This run uses the IHP SG13G2 PDK with a modified .lib file. The gates' delay, capacitance and power values were changed, so the results differ from those of the original IHP SG13G2. The other PDK files (.lef, .gds, wire RC) are unchanged.

### src/rtl/io_handshake_responder.sv
// Peripheral side of the core's stall-on-I/O handshake: holds rdy high while an
// `output`/`input` instruction waits for a debounced confirm press from the user.
module io_handshake_responder #(
  parameter int unsigned DEBOUNCE_CYCLES = 16,
  parameter int unsigned SW_WIDTH        = 16
) (
  input  logic                clk,
  input  logic                reset,
  input  logic                io_out_req,
  input  logic                io_in_req,
  input  logic [31:0]         out_data,
  input  logic [SW_WIDTH-1:0] switches,
  input  logic                btn_confirm,
  output logic                rdy,
  output logic [31:0]         in_data,
  output logic [31:0]         disp_value,
  output logic                disp_valid,
  output logic [15:0]         io_count
);

  localparam int unsigned CntW = (DEBOUNCE_CYCLES > 1) ? $clog2(DEBOUNCE_CYCLES) : 1;
  localparam logic [CntW-1:0] CntMax = CntW'(DEBOUNCE_CYCLES - 1);

  localparam logic [1:0] StIdle    = 2'd0;
  localparam logic [1:0] StOutWait = 2'd1;
  localparam logic [1:0] StInWait  = 2'd2;
  localparam logic [1:0] StDone    = 2'd3;

  logic                btn_sync1_q, btn_sync2_q;
  logic [SW_WIDTH-1:0] sw_sync1_q, sw_sync2_q;
  logic                level_q, level_d;
  logic [CntW-1:0]     db_cnt_q, db_cnt_d;
  logic [CntW-1:0]     rel_cnt_q, rel_cnt_d;
  logic                armed_q, armed_d;
  logic [1:0]          state_q, state_d;
  logic [31:0]         in_data_q, in_data_d;
  logic [31:0]         disp_value_q, disp_value_d;
  logic                disp_valid_q, disp_valid_d;
  logic [15:0]         io_count_q, io_count_d;
  logic                flip;
  logic                press_evt;
  logic                zero_stable;

  // Debounce: count consecutive samples that disagree with the accepted level.
  always_comb begin
    level_d  = level_q;
    db_cnt_d = '0;
    flip     = 1'b0;
    if (btn_sync2_q != level_q) begin
      if (db_cnt_q == CntMax) begin
        flip    = 1'b1;
        level_d = ~level_q;
      end else begin
        db_cnt_d = db_cnt_q + CntW'(1);
      end
    end
  end

  // Arming needs a debounced release, so a button held through reset never counts.
  always_comb begin
    rel_cnt_d = rel_cnt_q;
    if (btn_sync2_q) begin
      rel_cnt_d = '0;
    end else if (rel_cnt_q != CntMax) begin
      rel_cnt_d = rel_cnt_q + CntW'(1);
    end
    zero_stable = ~btn_sync2_q & (rel_cnt_q == CntMax);
    press_evt   = flip & ~level_q & armed_q;
    armed_d     = press_evt ? 1'b0 : (armed_q | zero_stable);
  end

  always_comb begin
    state_d      = state_q;
    in_data_d    = in_data_q;
    disp_value_d = disp_value_q;
    disp_valid_d = disp_valid_q;
    io_count_d   = io_count_q;
    case (state_q)
      StIdle: begin
        if (io_in_req) begin
          state_d = StInWait;
        end else if (io_out_req) begin
          state_d      = StOutWait;
          disp_value_d = out_data;
          disp_valid_d = 1'b1;
        end
      end
      StOutWait: begin
        if (press_evt) state_d = StDone;
      end
      StInWait: begin
        if (press_evt) begin
          state_d   = StDone;
          in_data_d = 32'(sw_sync2_q);
        end
      end
      StDone: begin
        state_d    = StIdle;
        io_count_d = io_count_q + 16'd1;
      end
      default: state_d = StIdle;
    endcase
  end

  // Zero-latency stall: the core must not advance past an unserved request.
  always_comb begin
    rdy = 1'b0;
    if (!reset) begin
      case (state_q)
        StOutWait, StInWait: rdy = 1'b1;
        StIdle:              rdy = io_in_req | io_out_req;
        default:             rdy = 1'b0;
      endcase
    end
  end

  always_ff @(posedge clk) begin
    if (reset) begin
      btn_sync1_q  <= 1'b0;
      btn_sync2_q  <= 1'b0;
      sw_sync1_q   <= '0;
      sw_sync2_q   <= '0;
      level_q      <= 1'b0;
      db_cnt_q     <= '0;
      rel_cnt_q    <= '0;
      armed_q      <= 1'b0;
      state_q      <= StIdle;
      in_data_q    <= '0;
      disp_value_q <= '0;
      disp_valid_q <= 1'b0;
      io_count_q   <= '0;
    end else begin
      btn_sync1_q  <= btn_confirm;
      btn_sync2_q  <= btn_sync1_q;
      sw_sync1_q   <= switches;
      sw_sync2_q   <= sw_sync1_q;
      level_q      <= level_d;
      db_cnt_q     <= db_cnt_d;
      rel_cnt_q    <= rel_cnt_d;
      armed_q      <= armed_d;
      state_q      <= state_d;
      in_data_q    <= in_data_d;
      disp_value_q <= disp_value_d;
      disp_valid_q <= disp_valid_d;
      io_count_q   <= io_count_d;
    end
  end

  assign in_data    = in_data_q;
  assign disp_value = disp_value_q;
  assign disp_valid = disp_valid_q;
  assign io_count   = io_count_q;

endmodule

### config.mk
export PLATFORM = ihp-sg13g2
export DESIGN_NAME = io_handshake_responder
export DESIGN_NICKNAME = d
export VERILOG_FILES = /design/src/rtl/io_handshake_responder.sv
export SDC_FILE = /design/constraint.sdc
export NUM_CORES = 1
export LEC_CHECK = 0
export ABC_AREA = 0
export BUFFER_PORTS_ARGS = -buffer_cell sg13g2_buf_2
export CAP_MARGIN = 20
export CORE_MARGIN = 22
export CORE_UTILIZATION = 35
export CTS_CLUSTER_DIAMETER = 200
export DETAILED_ROUTE_END_ITERATION = 10
export GPL_TIMING_DRIVEN = 0
export HOLD_SLACK_MARGIN = 0.1
export LIB_FILES = /design/modified/sg13g2_stdcell_typ_1p20V_25C.lib
export PLACE_DENSITY_LB_ADDON = 0.15
export SYNTH_ARGS = -nofsm -noshare
export SYNTH_HDL_FRONTEND = slang
export SYNTH_SLANG_ARGS = --single-unit
### constraint.sdc
create_clock -name clk -period 1.2 [get_ports clk]
set_input_delay 0.06 -clock clk [delete_from_list [all_inputs] [get_ports clk]]
set_output_delay 0.06 -clock clk [all_outputs]
set_load 0.01 [all_outputs]
### ihp-sg13g2_excerpts/config.mk
# Excerpt of ihp-sg13g2/config.mk
# A value set with ?= is a default, which the design's own settings replace.
export DONT_USE_CELLS += \
sg13g2_lgcp_1 \
sg13g2_sighold \
sg13g2_slgcp_1 \
sg13g2_dfrbp_2
export IO_PLACER_V ?= Metal2
export IO_PLACER_H ?= Metal3
export CORE_MARGIN ?= 17.5
export PLACE_DENSITY ?= 0.65
export MIN_ROUTING_LAYER    ?= Metal2
export MAX_ROUTING_LAYER    ?= Metal5
### ihp-sg13g2_excerpts/tech.lef
# Excerpt of ihp-sg13g2/lef/sg13g2_tech.lef
LAYER Metal1
  TYPE ROUTING ;
  DIRECTION HORIZONTAL ;
  PITCH 0.42 ;
  WIDTH 0.16 ;
END Metal1
LAYER Metal2
  TYPE ROUTING ;
  DIRECTION VERTICAL ;
  PITCH 0.48 ;
  WIDTH 0.20 ;
END Metal2
LAYER Metal3
  TYPE ROUTING ;
  DIRECTION HORIZONTAL ;
  PITCH 0.42 ;
  WIDTH 0.20 ;
END Metal3
LAYER Metal4
  TYPE ROUTING ;
  DIRECTION VERTICAL ;
  PITCH 0.48 ;
  WIDTH 0.20 ;
END Metal4
LAYER Metal5
  TYPE ROUTING ;
  DIRECTION HORIZONTAL ;
  PITCH 0.42 ;
  WIDTH 0.20 ;
END Metal5
# Excerpt of ihp-sg13g2/lef/sg13g2_stdcell.lef
SITE CoreSite
  CLASS CORE ;
  SIZE 0.48 BY 3.78 ;
END CoreSite
### ihp-sg13g2_excerpts/setRC.tcl
# Excerpt of ihp-sg13g2/setRC.tcl
# Resistance in kohm and capacitance in pF, per um of wire. Final timing uses extracted values instead.
set_layer_rc -layer Metal2 -resistance 2.53519E-03 -capacitance 1.69121E-04
set_layer_rc -layer Metal3 -resistance 1.54329E-03 -capacitance 1.82832E-04
set_layer_rc -layer Metal4 -resistance 6.31424E-04 -capacitance 1.66454E-04
set_layer_rc -layer Metal5 -resistance 6.84051E-04 -capacitance 8.57431E-05
set_wire_rc -signal -resistance 2.07259E-03 -capacitance 1.73072E-04
set_wire_rc -clock -resistance 2.48603E-03 -capacitance 1.44812E-04
### ihp-sg13g2_excerpts/modified/cells.lib
/* modified .lib (not the original values) */
/* Excerpt of the modified library that the flow read. It holds, for a selection of cell families,
   the type with the most instances after synthesis (run 1). Some cells of the worst setup path
   after synthesis (run 1) are included. Some of that path's arcs have their delay table, with only
   the index points near the path's slews and loads. The other tables are samples, cut to their
   first index points. Other cells, attributes and tables are omitted. */
/* /design/modified/sg13g2_stdcell_typ_1p20V_25C.lib (modified) */
library (sg13g2_stdcell_typ_1p20V_25C) {
  delay_model : table_lookup;
  capacitive_load_unit (1,pf);
  leakage_power_unit : "1pW";
  time_unit : "1ns";
  voltage_unit : "1V";
  input_threshold_pct_fall : 50;
  input_threshold_pct_rise : 50;
  nom_voltage : 1.2;
  output_threshold_pct_fall : 50;
  output_threshold_pct_rise : 50;
  slew_lower_threshold_pct_fall : 20;
  slew_lower_threshold_pct_rise : 20;
  slew_upper_threshold_pct_fall : 80;
  slew_upper_threshold_pct_rise : 80;
  power_lut_template (POWER_7x7ds1) {
    variable_1 : input_transition_time;
    variable_2 : total_output_net_capacitance;
  }
  lu_table_template (TIMING_DELAY_7x7ds1) {
    variable_1 : input_net_transition;
    variable_2 : total_output_net_capacitance;
  }
  power_lut_template (passive_POWER_7x1ds1) {
    variable_1 : input_transition_time;
  }
  cell (sg13g2_a21oi_1) {
    area : 9.072;
    cell_leakage_power : 198.045;
    pin (Y) {
      direction : "output";
      function : "!((A1*A2)+B1)";
      max_capacitance : 0.3;
      timing () {
        related_pin : "A2";
        timing_sense : negative_unate;
        timing_type : combinational;
        cell_rise (TIMING_DELAY_7x7ds1) {
          index_1 ("0.0186, 0.0966");
          index_2 ("0.001, 0.0234");
          values ( \
            "0.0379124, 0.128651", \
            "0.0573559, 0.15155" \
          );
        }
      }
      internal_power () {
        related_pin : "B1";
        rise_power (POWER_7x7ds1) {
          index_1 ("0.0186, 0.0966");
          index_2 ("0.001, 0.0234, 0.039");
          values ( \
            "0.00266778, 0.00320006, 0.00315096", \
            "0.00259707, 0.00290401, 0.00296115" \
          );
        }
      }
    }
    pin (A1) {
      direction : "input";
      capacitance : 0.00280295;
      rise_capacitance : 0.00277691;
      fall_capacitance : 0.00282899;
    }
    pin (A2) {
      direction : "input";
      capacitance : 0.00283603;
      rise_capacitance : 0.00287911;
      fall_capacitance : 0.00279294;
    }
    pin (B1) {
      direction : "input";
      capacitance : 0.00267681;
      rise_capacitance : 0.00274238;
      fall_capacitance : 0.00261124;
    }
  }
  cell (sg13g2_and4_1) {
    area : 14.5152;
    cell_leakage_power : 129.123;
    pin (X) {
      direction : "output";
      function : "(A*B*C*D)";
      max_capacitance : 0.3;
      timing () {
        related_pin : "B";
        timing_sense : positive_unate;
        timing_type : combinational;
        cell_rise (TIMING_DELAY_7x7ds1) {
          index_1 ("0.0186, 0.0966, 0.174");
          index_2 ("0.001, 0.0234, 0.039");
          values ( \
            "0.130135, 0.215013, 0.260878", \
            "0.160187, 0.245356, 0.291703", \
            "0.184171, 0.27083, 0.317366" \
          );
        }
      }
    }
    pin (A) {
      direction : "input";
      capacitance : 0.00191951;
      rise_capacitance : 0.00190868;
      fall_capacitance : 0.00193034;
    }
    pin (B) {
      direction : "input";
      capacitance : 0.00202159;
      rise_capacitance : 0.00204951;
      fall_capacitance : 0.00199366;
    }
    pin (C) {
      direction : "input";
      capacitance : 0.00201786;
      rise_capacitance : 0.00205333;
      fall_capacitance : 0.0019824;
    }
    pin (D) {
      direction : "input";
      capacitance : 0.00202431;
      rise_capacitance : 0.00206742;
      fall_capacitance : 0.0019812;
    }
  }
  cell (sg13g2_buf_1) {
    area : 7.2576;
    cell_leakage_power : 190.848;
    pin (X) {
      direction : "output";
      function : "A";
      max_capacitance : 0.3;
    }
    pin (A) {
      direction : "input";
      capacitance : 0.00187861;
      rise_capacitance : 0.00190297;
      fall_capacitance : 0.00185426;
    }
  }
  cell (sg13g2_buf_4) {
    area : 14.5152;
    pin (X) {
      direction : "output";
      function : "A";
      max_capacitance : 1.2;
      timing () {
        related_pin : "A";
        timing_sense : positive_unate;
        timing_type : combinational;
        cell_fall (TIMING_DELAY_7x7ds1) {
          index_1 ("0.0186, 0.0966");
          index_2 ("0.001, 0.0936, 0.156");
          values ( \
            "0.0674402, 0.136778, 0.175024", \
            "0.107833, 0.178259, 0.216675" \
          );
        }
      }
    }
    pin (A) {
      direction : "input";
      capacitance : 0.00307278;
      rise_capacitance : 0.00320314;
      fall_capacitance : 0.00294244;
    }
  }
  cell (sg13g2_dfrbpq_1) {
    area : 48.9888;
    cell_leakage_power : 770.879;
    pin (Q) {
      direction : "output";
      function : "IQ";
      max_capacitance : 0.3;
      timing () {
        related_pin : "CLK";
        timing_sense : non_unate;
        timing_type : rising_edge;
        cell_rise (TIMING_DELAY_7x7ds1) {
          index_1 ("0.0186, 0.0966, 0.174");
          index_2 ("0.001, 0.0234");
          values ( \
            "0.123486, 0.175029", \
            "0.153168, 0.205165", \
            "0.173446, 0.225348" \
          );
        }
      }
    }
    pin (CLK) {
      direction : "input";
      capacitance : 0.00268659;
      rise_capacitance : 0.00288027;
      fall_capacitance : 0.00246063;
      internal_power () {
        rise_power (passive_POWER_7x1ds1) {
          index_1 ("0.0186, 0.0966");
          values ( \
            "0.0106049, 0.0102341" \
          );
        }
      }
    }
    pin (D) {
      direction : "input";
      capacitance : 0.00137703;
      rise_capacitance : 0.00136724;
      fall_capacitance : 0.00138683;
    }
    pin (RESET_B) {
      direction : "input";
      capacitance : 0.00493406;
      rise_capacitance : 0.00494369;
      fall_capacitance : 0.00492603;
    }
    ff (IQ,IQN) {
      clear : "RESET_B'";
      clocked_on : "CLK";
      next_state : "D";
    }
  }
  cell (sg13g2_inv_1) {
    area : 5.4432;
    cell_leakage_power : 69.3035;
    pin (Y) {
      direction : "output";
      function : "!(A)";
      max_capacitance : 0.3;
      timing () {
        related_pin : "A";
        timing_sense : negative_unate;
        timing_type : combinational;
        cell_rise (TIMING_DELAY_7x7ds1) {
          index_1 ("0.0186, 0.0966");
          index_2 ("0.001, 0.0234, 0.039");
          values ( \
            "0.0133671, 0.055183, 0.0832891", \
            "0.0258917, 0.0827964, 0.112022" \
          );
        }
      }
    }
    pin (A) {
      direction : "input";
      capacitance : 0.00203589;
      rise_capacitance : 0.00207263;
      fall_capacitance : 0.00199915;
    }
  }
  cell (sg13g2_mux2_2) {
    area : 19.9584;
    cell_leakage_power : 528.889;
    pin (X) {
      direction : "output";
      function : "(!S*A0)+(S*A1)";
      max_capacitance : 0.6;
      timing () {
        related_pin : "A0";
        timing_sense : positive_unate;
        timing_type : combinational;
        cell_rise (TIMING_DELAY_7x7ds1) {
          index_1 ("0.0186, 0.0966");
          index_2 ("0.001, 0.0468");
          values ( \
            "0.0567072, 0.10569", \
            "0.0804441, 0.129709" \
          );
        }
      }
    }
    pin (A0) {
      direction : "input";
      capacitance : 0.00188501;
      rise_capacitance : 0.00191185;
      fall_capacitance : 0.00185817;
    }
    pin (A1) {
      direction : "input";
      capacitance : 0.00195518;
      rise_capacitance : 0.00198212;
      fall_capacitance : 0.00192825;
    }
    pin (S) {
      direction : "input";
      capacitance : 0.00342868;
      rise_capacitance : 0.00346025;
      fall_capacitance : 0.00339711;
    }
  }
  cell (sg13g2_nand2_1) {
    area : 7.2576;
    cell_leakage_power : 65.8089;
    pin (Y) {
      direction : "output";
      function : "!(A*B)";
      max_capacitance : 0.3;
      internal_power () {
        related_pin : "B";
        rise_power (POWER_7x7ds1) {
          index_1 ("0.0186, 0.0966");
          index_2 ("0.001, 0.0234");
          values ( \
            "0.00159206, 0.00171248", \
            "0.00146756, 0.00160138" \
          );
        }
      }
    }
    pin (A) {
      direction : "input";
      capacitance : 0.00219331;
      rise_capacitance : 0.00222501;
      fall_capacitance : 0.00216161;
    }
    pin (B) {
      direction : "input";
      capacitance : 0.00226337;
      rise_capacitance : 0.00235298;
      fall_capacitance : 0.00217375;
    }
  }
  cell (sg13g2_nand4_1) {
    area : 10.8864;
    pin (Y) {
      direction : "output";
      function : "!(A*B*C*D)";
      max_capacitance : 0.3;
      timing () {
        related_pin : "C";
        timing_sense : negative_unate;
        timing_type : combinational;
        cell_fall (TIMING_DELAY_7x7ds1) {
          index_1 ("0.0186, 0.0966");
          index_2 ("0.001, 0.0234, 0.039");
          values ( \
            "0.0586004, 0.190264, 0.28092", \
            "0.0775816, 0.212455, 0.303419" \
          );
        }
      }
    }
    pin (A) {
      direction : "input";
      capacitance : 0.00218198;
      rise_capacitance : 0.00220588;
      fall_capacitance : 0.00215808;
    }
    pin (B) {
      direction : "input";
      capacitance : 0.00228786;
      rise_capacitance : 0.0023613;
      fall_capacitance : 0.0022144;
    }
    pin (C) {
      direction : "input";
      capacitance : 0.00230209;
      rise_capacitance : 0.0023852;
      fall_capacitance : 0.00221899;
    }
    pin (D) {
      direction : "input";
      capacitance : 0.0022795;
      rise_capacitance : 0.00237217;
      fall_capacitance : 0.00218684;
    }
  }
  cell (sg13g2_nor2b_1) {
    area : 9.072;
    cell_leakage_power : 134.166;
    pin (Y) {
      direction : "output";
      function : "!(A+!B_N)";
      max_capacitance : 0.3;
      timing () {
        related_pin : "A";
        timing_sense : negative_unate;
        timing_type : combinational;
        cell_rise (TIMING_DELAY_7x7ds1) {
          index_1 ("0.0186, 0.0966");
          index_2 ("0.001, 0.0234, 0.039");
          values ( \
            "0.0300237, 0.142875, 0.219518", \
            "0.049516, 0.172856, 0.249597" \
          );
        }
      }
    }
    pin (A) {
      direction : "input";
      capacitance : 0.00280654;
      rise_capacitance : 0.00287748;
      fall_capacitance : 0.0027356;
    }
    pin (B_N) {
      direction : "input";
      capacitance : 0.00217529;
      rise_capacitance : 0.00220428;
      fall_capacitance : 0.00214631;
    }
  }
  cell (sg13g2_o21ai_1) {
    area : 9.072;
    cell_leakage_power : 115.242;
    pin (Y) {
      direction : "output";
      function : "!((A1+A2)*B1)";
      max_capacitance : 0.3;
      timing () {
        related_pin : "A1";
        timing_sense : negative_unate;
        timing_type : combinational;
        cell_rise (TIMING_DELAY_7x7ds1) {
          index_1 ("0.0186, 0.0966");
          index_2 ("0.001, 0.0234");
          values ( \
            "0.0414417, 0.138649", \
            "0.0591159, 0.15874" \
          );
        }
      }
    }
    pin (A1) {
      direction : "input";
      capacitance : 0.00262981;
      rise_capacitance : 0.00270206;
      fall_capacitance : 0.00255756;
    }
    pin (A2) {
      direction : "input";
      capacitance : 0.00260567;
      rise_capacitance : 0.00275148;
      fall_capacitance : 0.00245985;
    }
    pin (B1) {
      direction : "input";
      capacitance : 0.00250351;
      rise_capacitance : 0.0025737;
      fall_capacitance : 0.00243332;
    }
  }
  cell (sg13g2_or3_1) {
    area : 12.7008;
    cell_leakage_power : 120.704;
    pin (X) {
      direction : "output";
      function : "(A+B+C)";
      max_capacitance : 0.3;
      timing () {
        related_pin : "C";
        timing_sense : positive_unate;
        timing_type : combinational;
        cell_fall (TIMING_DELAY_7x7ds1) {
          index_1 ("0.0186, 0.0966, 0.174");
          index_2 ("0.001, 0.0234, 0.039");
          values ( \
            "0.0979968, 0.163003, 0.196418", \
            "0.122935, 0.188508, 0.221659", \
            "0.142998, 0.209707, 0.243269" \
          );
        }
      }
    }
    pin (A) {
      direction : "input";
      capacitance : 0.00197161;
      rise_capacitance : 0.00197966;
      fall_capacitance : 0.00196358;
    }
    pin (B) {
      direction : "input";
      capacitance : 0.001921;
      rise_capacitance : 0.00194893;
      fall_capacitance : 0.00189307;
    }
    pin (C) {
      direction : "input";
      capacitance : 0.00182634;
      rise_capacitance : 0.00189954;
      fall_capacitance : 0.00175315;
    }
  }
  cell (sg13g2_tiehi) {
    area : 7.2576;
    cell_leakage_power : 96.9704;
    pin (L_HI) {
      direction : "output";
      function : "1";
    }
  }
  cell (sg13g2_xor2_1) {
    area : 14.5152;
    cell_leakage_power : 166.335;
    pin (X) {
      direction : "output";
      function : "(A^B)";
      max_capacitance : 0.3;
      timing () {
        related_pin : "A";
        timing_sense : non_unate;
        timing_type : combinational;
        cell_rise (TIMING_DELAY_7x7ds1) {
          index_1 ("0.0186, 0.0966, 0.174");
          index_2 ("0.001, 0.0234");
          values ( \
            "0.0499173, 0.162067", \
            "0.0742387, 0.190202", \
            "0.0891225, 0.213886" \
          );
        }
      }
    }
    pin (A) {
      direction : "input";
      capacitance : 0.00471112;
      rise_capacitance : 0.00476719;
      fall_capacitance : 0.00465504;
    }
    pin (B) {
      direction : "input";
      capacitance : 0.0042112;
      rise_capacitance : 0.00427775;
      fall_capacitance : 0.00414465;
    }
  }
}
Results with the modified .lib:
# --- Word-level counts from Yosys, hierarchy flattened ---
# Cells that the tools add are included.
classes:
  n_addsub: 3
  n_eq_ne: 9
  muxes: 8
  bitwise: 9
  reduce_logical: 9
ops:
  columns: ["operator", "n"]
  rows:
  - ["$add 16x1->16 const B", 1]
  - ["$add 4x1->4 const B", 2]
  - ["$eq 4x4->1 const B", 2]
  - ["$mux 2", 3]
  - ["$pmux 2 s3", 1]
  - ["$reduce_and 2->1", 3]
  - ["$reduce_or 2->1", 3]
  - ["$eq 2x2->1 const B", 2]
  - ["$ne 4x4->1 const B", 1]
  - ["$not 1->1", 4]
  - ["$and 1x1->1", 3]
  - ["$mux 1", 3]
  - ["$ne 3x3->1 const B", 1]
  - ["$reduce_and 3->1", 1]
  - ["$reduce_or 3->1", 1]
  - ["$eq 2x1->1 const B", 1]
  - ["$logic_not 2->1", 1]
  - ["$ne 2x1->1 const B", 1]
  - ["$or 1x1->1", 2]
  - ["$pmux 1 s2", 1]
  - ["$ne 1x1->1", 1]
totals:
  reg_bits: 111
  in_bits: 53
  out_inout_bits: 82
  elab_cells: 51

# --- Longest topological paths before layout ---
# Gate-level depths: netlist (run 1).
logic_depth:
  ltp_word: 7
  ltp_mapped: 7
  depth_no_buf: 4

# --- Worst setup path after synthesis (run 1) ---
# OpenSTA, ideal clock, no wires.
synth_path:
  kind: "reg2reg"
  startpoint: "reg state_q[1]"
  endpoint: "reg io_count_q[10] (netlist: io_count[10])"
  setup_ps: 95
  t_arrival_ps: 768
  t_required_ps: 1105
  path_slack_ps: 336
  stages_incl_launch_ff: 8
  path_buffers: 3
  synth_period_minus_slack_ps: 864
  path_cell_list: "dfrbpq_1 -> buf_8 -> and4_1 -> buf_2 -> nand4_1 -> buf_4 -> or3_1 -> a21oi_1"
synth_via:
  elab_chain_len: 1
synth_lines:
  columns: ["item", "line_no", "rtl"]
  rows:
  - ["start, declared", "35", "logic [1:0] state_q, state_d;"]
  - ["start signal, assigned", "127", "state_q <= StIdle;"]
  - ["start signal, assigned", "141", "state_q <= state_d;"]
  - ["$eq 2x2->1", "78", "case (state_q)"]
  - ["end signal, assigned", "145", "io_count_q <= io_count_d;"]
  - ["end, declared", "39", "logic [15:0] io_count_q, io_count_d;"]
# No other way between the ends.
# A chain may end at the register's enable or synchronous reset.

# --- Final worst setup path (run 1) ---
layout_path:
  startpoint: "reg state_q[0]"
  endpoint: "reg disp_value_q[13] (netlist: disp_value[13])"
layout_via:
  elab_chain_len: 2
layout_lines:
  columns: ["item", "line_no", "rtl"]
  rows:
  - ["$logic_not 2->1", "78", null]
  - ["$reduce_and 3->1 (no line)", null, null]
  - ["end signal, assigned", "143", "disp_value_q <= disp_value_d;"]
  - ["end, declared", "37", "logic [31:0] disp_value_q, disp_value_d;"]
# No other way between the ends.

# --- The excerpt's cells in the synthesized netlist (run 1) ---
synth_cells_by_type:
  columns: ["lib_cell", "n", "area_um2"]
  rows:
  - ["dfrbpq_1", 111, 5437.8]
  - ["nand2_1", 88, 638.7]
  - ["a21oi_1", 60, 544.3]
  - ["nor2b_1", 36, 326.6]
  - ["buf_1", 31, 225.0]
  - ["xor2_1", 9, 130.6]
  - ["nand4_1", 8, 87.1]
  - ["o21ai_1", 8, 72.6]
  - ["or3_1", 6, 76.2]
  - ["inv_1", 6, 32.7]
  - ["and4_1", 2, 29.0]
  - ["buf_4", 2, 29.0]
  - ["mux2_2", 1, 20.0]
  - ["tiehi", 1, 7.3]
  - ["types not in the excerpt (15)", 73, 805.6]
  - ["total", 442, 8462.4]

# --- Cell delays on the worst setup path before layout (run 1) ---
# OpenSTA, ideal clock, no wires.
synth_launch:
  kind: "reg2reg"
  launch_clock_arrival_ns: 0.0000
synth_arcs:
  columns: ["lib_cell", "arc", "edges", "in_slew_ns", "fanout", "load_cap_pF", "cell_delay_ns", "t_out_ns"]
  rows:
  - ["dfrbpq_1", "CLK->Q", "rise->rise", 0.0000, 1, 0.0072, 0.1307, 0.1307]
  - ["buf_8", "A->X", "rise->rise", 0.0324, 9, 0.0220, 0.0765, 0.2072]
  - ["and4_1", "B->X", "rise->rise", 0.0271, 1, 0.0022, 0.1380, 0.3452]
  - ["buf_2", "A->X", "rise->rise", 0.0368, 6, 0.0160, 0.0949, 0.4402]
  - ["nand4_1", "C->Y", "rise->fall", 0.0484, 1, 0.0029, 0.0774, 0.5175]
  - ["buf_4", "A->X", "fall->fall", 0.0606, 7, 0.0168, 0.1011, 0.6186]
  - ["or3_1", "C->X", "fall->fall", 0.0316, 1, 0.0028, 0.1074, 0.7260]
  - ["a21oi_1", "A2->Y", "fall->rise", 0.0294, 1, 0.0014, 0.0421, 0.7681]
synth_path_end:
  t_arrival_ns: 0.7681
  t_required_ns: 1.1045
  path_slack_ns: 0.3365

Results with the modified .lib:
==> out/qor.txt, run 1 <==
Outcome = finished, violations left
Violated checks = fanout limit
Mean routed wirelength per cell = 23.2 µm
Measured slew at the worst slew-check pin = 219 ps
Critical setup path kind = reg2reg
Routed vias/inst = 4.69
Max-fanout violation count = 1
Distinct cells, synth = 29
Type of the worst min-delay path = in2reg
RSZ-0062 raised after global routing = no
Critical Path AT = 1290 ps
Die width = 199 µm
Metal2 wire length = 10600 µm
Core area = 23400 µm²
Fin crit period = 1090 ps
Dpl hpwl = 14100 µm
# rows = 40
CP Max Fanout = 8
Die Ht = 199 µm
Fin nets = 831
N_taps = 0
Final Core Density = 52.2%
Clock Latency Late Sink = 300 ps
Share of layout cells above drive strength 1 = 20.6%
PwrDens = 708 nW/µm²
Full die area = 39800 µm²
CTS tree = built
Critical path's slowest cell = dfrbpq_1
Max Freq = 0.917 GHz
R2r setup slk = 110 ps
Final hold vios = 0
Routed Antenna Nets = 0
TritonCTS buffer count = 17
Final GP Congestion = 0.557
Total Power = 8.67 mW
Area delta synth->final = 44.6%
Max cap viols = 0
Post-route DRC violation count = 0
Initial antenna violation count = 0
Final WL = 18000 µm
DR WL Metal4 = 193 µm
PortBufs = 117
Slowest stage delay, CP = 140 ps
Total number of vias = 3642
Post-Syn Instances = 442
GRT Total Usage = 6.18%
Number of global-route vias before repair = 4015
Clk root buf = buf_8
Leakage power = 1280 nW
First DRT Iteration DRCs = 96
Clk sinks = 111
Worst vdd ir = 0.0129 V
Hold Crit Start = reset
Final Slew Violations = 0
Worst r2r dst = disp_value[13]$_SDFFE_PP0P_
Register area share after synthesis = 64.3%
Clk slew on worst S/H paths = 30 ps
Crit start category = register
Mean Syn Cell Area = 19.1 µm²
Global-route wire length before repair = 27400 µm
Post-Syn Area = 8460 µm²
Yosys reg bits = 111
H-Tree Depth = 4
Final period utilization = 90.9%
Clock skew = 2.49 ps
Slew margin rel. = 91.3%
FF-to-FF path depth = 9
Critical path cell sequence = buf_8 -> buf_2 -> nor3_2 -> and2_1 -> buf_4 -> buf_8 -> buf_2 -> nand2_1 -> a21oi_1
DR WL Metal3 = 7200 µm
Initial Util = 36.1%
Most common cell after layout, fill and taps aside = buf_2
Syn. warnings = 1
Most frequent cells in the layout = buf_2, dfrbpq_1, tiehi
Hold path depth = 3
CP required = 1400 ps
N_diodes = 0
Filler instances = 1324
RR Startpoint = state_q[0]$_SDFFE_PP0P_
Largest net degree at the start of global routing = 17
Num ports = 135
1st-pass router iterations = 4
GR Overflow Total = 0
Critical Path End Type = register
Final Setup Violations = 0
Hold Crit Endpoint = rel_cnt_q[1]$_SDFFE_PP0P_
Max Buffers Root-to-Sink = 2
report_power, final:
| group | internal (mW) | switching [mW] |
|---|---|---|
| combinational | 0.294 | 0.217 |
| clock | 2.26 | 0.935 |
| sequential | 4.93 | 0.0264 |
registers in the layout (all words and copies together), names as in the netlist, 2 cells and up:
signal	count
sw_sync1_q	16
db_cnt_q	4
state_q	2
rel_cnt_q	4
in_data	16
io_count	16
sw_sync2_q	16
disp_value	32
synth_stat cells:
cell,n,share of area (%)
dfrbpq_1,111,64
nand2_1,88,7.5
a21oi_1,60,6.4
nor2b_1,36,3.9
buf_1,31,2.7
nand2b_1,18,1.9
nor2_1,18,1.5
xor2_1,9,1.5
buf_8,8,2.2
nand3_1,8,0.86
nand4_1,8,1.0
o21ai_1,8,0.86
inv_1,6,0.39
or3_1,6,0.90
xnor2_1,5,0.86
nor3_1,4,0.43
and2_1,2,0.21
and4_1,2,0.34
buf_2,2,0.21
buf_4,2,0.34
or2_1,2,0.21
a21oi_2,1,0.17
a221oi_1,1,0.17
mux2_1,1,0.21
mux2_2,1,0.24
nor4_1,1,0.13
nor4_2,1,0.26
tiehi,1,0.086
tielo,1,0.086
final cells by class:
class | instances | area (µm²) | share of cell area, %
tie | 127 | 922 | 7.53
multi-input combinational | 280 | 2520 | 20.6
buffer | 43 | 466 | 3.81
clock buffer | 18 | 764 | 6.24
sequential | 111 | 5440 | 44.4
timing repair buffer | 192 | 2090 | 17.1
inverter | 6 | 32.7 | 0.267
worst max path at each step:
stage	startpoint	to	slack [ps]
floorplan	state_q[1]$_SDFFE_PP0P_	io_count[10]$_SDFFE_PP0P_	340
global placement	reset	in_data[15]$_SDFFE_PP0P_	180
detailed placement	state_q[1]$_SDFFE_PP0P_	disp_value[4]$_SDFFE_PP0P_	-90
CTS	state_q[1]$_SDFFE_PP0P_	disp_value[22]$_SDFFE_PP0P_	6
global route	state_q[0]$_SDFFE_PP0P_	disp_value[13]$_SDFFE_PP0P_	30
finish	state_q[0]$_SDFFE_PP0P_	disp_value[13]$_SDFFE_PP0P_	110
through the flow:
step	setup WS (ps)	hold slack (ps)	instance area [µm²]	std cells	setup TNS, ps
finish	109	129	12200	777	0
global route	28.8	148	12200	777	0
CTS	6.41	125	12200	777	0
global placement	176	197	10400	684	0
detailed placement	-93.4	198	10600	706	-2510
floorplan	336	134	9370	567	0
critical path, delay by kind of cell (launching register included):
family          cells  cell delay, ps
buf+inv             5             500
simple gates        3             300
flops               1             140
compound gates      1              50
cells by family (layout without fill, tap and decap cells):
logic type             after synthesis  count (layout)  share of synthesized area [%]
AND/OR/NAND/NOR                    194             194                           19.3
multiplexers                         2               2                          0.450
AO/OA/AOI/OAI                       70              70                           7.63
XOR/XNOR                            14              14                           2.40
buffers and inverters               49             259                           5.83
other                                2             127                          0.172
flip-flops                         111             111                           64.3
metal layers:
metal	track usage, %	vias up	part of all wire [%]
Metal1	-	2061	-
Metal2	16.2	1557	59
Metal3	9.16	24	40
Metal4	0.192	0	1.1
Metal5	0	-	0
what timing repair did:
action | CTS | global route
endpoints found under the setup margin | 38 | 41
pin swaps | 1 | 1
setup buffers | 2 | 0
gates cloned | 0 | 0
hold buffers | 51 | 0
gates resized for setup | 3 | 8
hold endpoints to repair | 51 | 0
(Power assumes the default switching activity.)
==> run 2, diff against run 1 <==
--- a/config.mk
+++ b/config.mk
@@ -16,6 +16,7 @@
 export HOLD_SLACK_MARGIN = 0.1
 export LIB_FILES = /design/modified/sg13g2_stdcell_typ_1p20V_25C.lib
 export PLACE_DENSITY_LB_ADDON = 0.15
+export SETUP_SLACK_MARGIN = 0.5
 export SYNTH_ARGS = -nofsm -noshare
 export SYNTH_HDL_FRONTEND = slang
 export SYNTH_SLANG_ARGS = --single-unit
Results with the modified .lib:
==> out/qor.txt, run 2 (synthesis results as in run 1) <==
Outcome = finished, violations left
Violated checks = fanout limit
Clock skew = 2.98 ps (+0.490 ps)
Worst r2r dst = in_data[10]$_SDFFE_PP0P_
Total number of vias = 3763 (+3.3%)
Internal power = 7.63 mW (+2.0%)
Final period utilization = 84.6% (-6.3 points)
Type of the worst min-delay path = in2reg
CTS tree = built
Clock Latency Late Sink = 300 ps (about the same)
Largest net degree at the start of global routing = 17 (unchanged)
FF-to-FF path depth = 10 (+1)
Max Buffers Root-to-Sink = 2 (unchanged)
Dpl hpwl = 14200 µm (+0.89%)
Critical setup path kind = reg2reg
Metal2 wire length = 11800 µm (+12%)
Final WL = 19900 µm (+10%)
Die width = 199 µm (unchanged)
CP required = 1410 ps (about the same)
Area delta synth->final = 63.8%
R2r setup slk = 180 ps (+80 ps)
Critical Path AT = 1220 ps (-70 ps)
Crit start category = register
Share of layout cells above drive strength 1 = 38.4% (+18 points)
RR Startpoint = state_q[0]$_SDFFE_PP0P_
Clk root buf = buf_8
GR Overflow Total = 0 (unchanged)
Hold Crit Endpoint = disp_value[14]$_SDFFE_PP0P_
H-Tree Depth = 4 (unchanged)
DR WL Metal3 = 7770 µm (+7.9%)
Hold Crit Start = io_out_req
Initial Util = 36.1% (unchanged)
Leakage power = 1190 nW (-7.7%)
Clk slew on worst S/H paths = 30 ps (about the same)
Final Slew Violations = 0 (unchanged)
Clk pwr share = 36.1% (-0.8 points)
# rows = 40 (unchanged)
Comb pwr share = 8.0% (+2.1 points)
Die Ht = 199 µm (unchanged)
DR WL Metal4 = 270 µm (+40%)
Number of global-route vias before repair = 4018 (+0.075%)
Critical Path End Type = register
Slew margin rel. = 90.1% (-1.2 points)
Routed Antenna Nets = 0 (unchanged)
N_diodes = 0 (unchanged)
Max cap viols = 0 (unchanged)
PwrDens = 641 nW/µm² (-9.5%)
Post-DP Area = 10600 µm² (+0.50%)
Hold path depth = 5 (+2)
Post-route cell area = 13900 µm² (+13%)
PortBufs = 117 (unchanged)
Net switching power = 1.25 mW (+5.8%)
Global-route wire length before repair = 28700 µm (+4.8%)
Most common cell after layout, fill and taps aside = buf_2
TritonCTS buffer count = 17 (unchanged)
Core area = 23400 µm² (unchanged)
Final GP Congestion = 0.541 (-2.8%)
Full die area = 39800 µm² (unchanged)
CP Max Fanout = 8 (unchanged)
Max Freq = 0.985 GHz (+7.5%)
N_taps = 0 (unchanged)
Routed vias/inst = 4.71 (+0.48%)
Max reg flops = 32 (unchanged)
Sequential Power Share = 55.9% (-1.3 points)
Final hold vios = 0 (unchanged)
Fin nets = 853 (+2.6%)
Final Setup Violations = 0 (unchanged)
Crit. Startpoint = state_q[0]$_SDFFE_PP0P_
Most frequent cells in the layout = buf_2, tiehi, dfrbpq_1
Max-fanout violation count = 1 (unchanged)
Clk sinks = 111 (unchanged)
1st-pass router iterations = 4 (unchanged)
Worst vdd ir = 0.0108 V (-17%)
Final Core Density = 59.1% (+6.9 points)
Total Power = 8.88 mW (+2.5%)
Measured slew at the worst slew-check pin = 249 ps (+30.8 ps)
Fin crit period = 1020 ps (-75.7 ps)
First DRT Iteration DRCs = 116 (+21%)
Post-route DRC violation count = 0 (unchanged)
Initial antenna violation count = 0 (unchanged)
Sw frac = 14.0% (+0.43 points)
GRT Total Usage = 6.64% (+0.46 points)
RSZ-0062 raised after global routing = yes
Cts hold-fix bufs = 51 (unchanged)
Mean routed wirelength per cell = 24.9 µm (+7.4%)
Num ports = 135 (unchanged)
[run 2: cell types whose count changed in the layout (fill, tap and decap cells not counted), moves of 7 or more]
cell	before	now
a21oi_1	60	21
a21oi_2	1	40
buf_16	16	37
buf_2	126	119
buf_8	9	20
dfrbpq_1	111	103
dfrbpq_2	0	8
nand2_1	88	13
nand2_2	0	75
[run 2: worst max-delay path by stage]
stage,endpoint,slack [ps],cells after the start
floorplan,io_count[10]$_SDFFE_PP0P_,340,7
global placement,in_data[15]$_SDFFE_PP0P_,140,4
detailed placement,in_data[13]$_SDFFE_PP0P_,-230,8
CTS,io_count[12]$_SDFFE_PP0P_,180,8
global route,io_count[12]$_SDFFE_PP0P_,140,8
finish,in_data[10]$_SDFFE_PP0P_,180,10
[run 2: critical path, cell delays in order (launching register included)]
cell,delay (ps)
dfrbpq_1,140
buf_8,80
buf_16,80
nand2b_1,70
nor4_2,100
buf_8,130
buf_16,80
buf_16,70
buf_16,70
nand2b_1,50
a21oi_1,40
[run 2: per-layer routing]
layer   vias up  track usage, %  part of all wire (%)
Metal4        0               0                   1.4
Metal5        -               0                     0
Metal1     2107               -                     -
Metal2     1623            17.8                    60
Metal3       33            9.73                    39
[run 2: cell type report]
class / instances / area [µm²]
Multi-Input combinational cell: 280 / 3030
Fill cell: 1207 / 9580
Tie cell: 127 / 922
Inverter: 6 / 32.7
Timing Repair Buffer: 214 / 2980
Buffer: 43 / 679
Sequential cell: 111 / 5450
Clock buffer: 18 / 764
[run 2: per-stage QoR]
stage | setup WS (ps) | TNS, ps | cells | hold WS (ps)
after floorplan | 344 | 0 | 567 | 134
after global placement | 136 | 0 | 684 | 198
after detailed placement | -234 | -4060 | 706 | 198
after CTS | 183 | 0 | 790 | -12.3
after global routing | 139 | 0 | 799 | 109
final | 185 | 0 | 799 | 110
[run 2: power by group through the flow]
stage                     logic [mW]  registers [mW]  clock network (mW)
final                          0.714            4.96                3.21
after global routing           0.771            4.97                3.40
after CTS                      0.609            4.96                3.29
after detailed placement       0.388            5.00                   0
after global placement         0.364            5.00                   0
after floorplan                0.208            5.01                   0
[run 2: timing repair]
item | 4_1_cts | 5_1_grt
pin swaps | 53 | 34
endpoints found under the setup margin | 67 | 72
hold endpoints to repair | 52 | 1
resized for setup | 120 | 85
setup buffers | 15 | 9
==> run 3, diff against run 2 <==
==> constraint.sdc (replaced) <==
create_clock -name clk -period 0.9 [get_ports clk]
set_input_delay 0.045 -clock clk [delete_from_list [all_inputs] [get_ports clk]]
set_output_delay 0.045 -clock clk [all_outputs]
set_load 0.01 [all_outputs]
Results with the modified .lib:
==> out/qor.txt, run 3 (synthesis results as in run 1) <==
Initial antenna violation count = 0 (unchanged)
Core area = 23400 µm² (unchanged)
N_diodes = 0 (unchanged)
Crit-path most repeated cell = buf_16
Clock skew = 17.1 ps (+14.1 ps)
Final GP Congestion = 0.546 (+1.0%)
Full die area = 39800 µm² (unchanged)
Delay-heaviest family, CP = buffers and inverters
Initial Util = 36.1% (unchanged)
RSZ-0062 raised after global routing = yes
Final WL = 21100 µm (+6.2%)
Critical Path End Type = register
Die Ht = 199 µm (unchanged)
DR WL Metal3 = 7890 µm (+1.5%)
Number of global-route vias before repair = 4207 (+4.7%)
Routed vias/inst = 4.66 (-1.1%)
Metal2 wire length = 12900 µm (+8.8%)
GR Util Metal3 = 9.78% (+0.052 points)
Setup slack after layout = -163 ps (-348 ps)
Max Freq = 0.940 GHz (-4.5%)
Total number of vias = 4066 (+8.1%)
Cts hold-fix bufs = 49 (-3.9%)
Setup WS pre-CTS = -497 ps (-263 ps)
DR WL Metal4 = 352 µm (+30%)
Max-fanout violation count = 1 (unchanged)
Metal2 usage = 19.1% (+1.4 points)
Post-route cell area = 15200 µm² (+9.8%)
Fin nets = 913 (+7.0%)
Clk sinks = 111 (unchanged)
Final Slew Violations = 0 (unchanged)
PwrDens = 805 nW/µm² (+26%)
Busiest grt layer = Metal2
# rows = 40 (unchanged)
Area delta synth->final = 79.9%
Measured slew at the worst slew-check pin = 261 ps (+11.8 ps)
Clk slew on worst S/H paths = 30 ps (about the same)
CP Buf/Inv Count = 7 (+1)
Outcome = finished, violations left
Critical setup path kind = reg2reg
GRT Metal4 Usage = 0.192% (+0.19 points)
Dpl hpwl = 14300 µm (+0.19%)
Crit start category = register
Global-route wire length before repair = 30900 µm (+7.6%)
TritonCTS buffer count = 17 (unchanged)
Routed Antenna Nets = 0 (unchanged)
Final hold slack = -51.4 ps (-161 ps)
Post-DP Area = 10700 µm² (+0.78%)
Total Power = 12.2 mW (+38%)
Filler instances = 1074 (-11%)
Most common cell after layout, fill and taps aside = buf_1
Final hold vios = 15 (+15)
Clock Latency Late Sink = 310 ps (about the same)
Num ports = 135 (unchanged)
Clk root buf = buf_8
Slowest stage delay, CP = 140 ps (about the same)
Final period utilization = 118% (+34 points)
Max cap viols = 0 (unchanged)
Final Setup Violations = 59 (+59)
Placed cell count = 706 (unchanged)
Fin crit period = 1060 ps (+48.1 ps)
CP Max Fanout = 8 (unchanged)
N_taps = 0 (unchanged)
Max reg flops = 32 (unchanged)
CTS tree = built
Final Non-Filler Cells = 873 (+9.3%)
Leakage power = 1130 nW (-4.9%)
Largest net degree at the start of global routing = 17 (unchanged)
Violated checks = hold timing, fanout limit, setup timing
Max Buffers Root-to-Sink = 2 (unchanged)
GR Overflow Total = 0 (unchanged)
First DRT Iteration DRCs = 132 (+14%)
Post-route DRC violation count = 0 (unchanged)
Critical path cell sequence = buf_8 -> buf_16 -> nor3_2 -> buf_2 -> and2_1 -> buf_8 -> buf_16 -> buf_16 -> buf_1 -> nand2_2 -> a21oi_2
R2r setup slk = -160 ps (-350 ps)
1st-pass router iterations = 4 (unchanged)
CP required = 1120 ps (-290 ps)
H-Tree Depth = 4 (unchanged)
Worst vdd ir = 0.0169 V (+57%)
Critical Path AT = 1280 ps (+60 ps)
GRT Total Usage = 6.99% (+0.35 points)
Critical path's slowest cell = dfrbpq_1
Slew margin rel. = 89.6% (-0.47 points)
Die width = 199 µm (unchanged)
Mean routed wirelength per cell = 24.2 µm (-2.8%)
PortBufs = 117 (unchanged)
Share of layout cells above drive strength 1 = 42.0% (+3.6 points)
Type of the worst min-delay path = in2reg
Most frequent cells in the layout = buf_1, tiehi, buf_8
run 3: changes by cell type in the layout (fill, tap and decap cells not counted), moves of 58 or more:
cell,delta
buf_1,+75
dfrbpq_2,+63
dfrbpq_1,-63
buf_2,-58
buf_8,+65
run 3: routing by layer:
layer | part of all wire (%) | up-vias
Metal2 | 61 | 1768
Metal1 | - | 2242
Metal5 | 0 | -
Metal4 | 1.7 | 0
Metal3 | 37 | 56
run 3: final timing paths:
check,start,end,cells after the start
setup / recovery,state_q[1]$_SDFFE_PP0P_,disp_value[16]$_SDFFE_PP0P_,11
hold / removal,io_in_req,state_q[1]$_SDFFE_PP0P_,3
setup reg to reg,state_q[1]$_SDFFE_PP0P_,disp_value[16]$_SDFFE_PP0P_,11
hold reg to reg,sw_sync1_q[12]$_SDFF_PP0_,sw_sync2_q[12]$_SDFF_PP0_,1
run 3: where the power goes:
part           internal, mW  switching (mW)
Clock                  3.22            1.32
Sequential             6.60          0.0504
Combinational         0.683           0.379
Total                  10.5            1.75
run 3: area by class of cell:
cell class	instances	area (µm²)	share of cell area, %
inverters	6	32.7	0.215
flip-flops and latches	111	5570	36.6
plain buffers	43	670	4.40
tie cells	127	922	6.05
clock buffers	32	865	5.69
multi-input cells	280	3030	19.9
repair buffers	274	4140	27.2
run 3: worst reg2reg max path: stages (launching register included):
cell and delay (ps):
dfrbpq_1 140, buf_8 80, buf_16 80, nor3_2 90
buf_2 110, and2_1 100, buf_8 100, buf_16 80
buf_16 70, buf_1 80, nand2_2 30, a21oi_2 40
run 3: stage by stage:
stage          TNS (ps)  utilization (%)
3_5_place_dp     -21520             45.8
5_1_grt           -7590             64.9
6_report          -5370             64.9
3_3_place_gp      -4500             45.1
2_1_floorplan         0                -
4_1_cts           -4870             62.5
run 3: what timing repair did:
item	CTS	global route
setup endpoints to repair	143	143
pin swaps	62	36
endpoints found under the hold margin	58	19
setup buffers	49	37
resized for setup	250	49
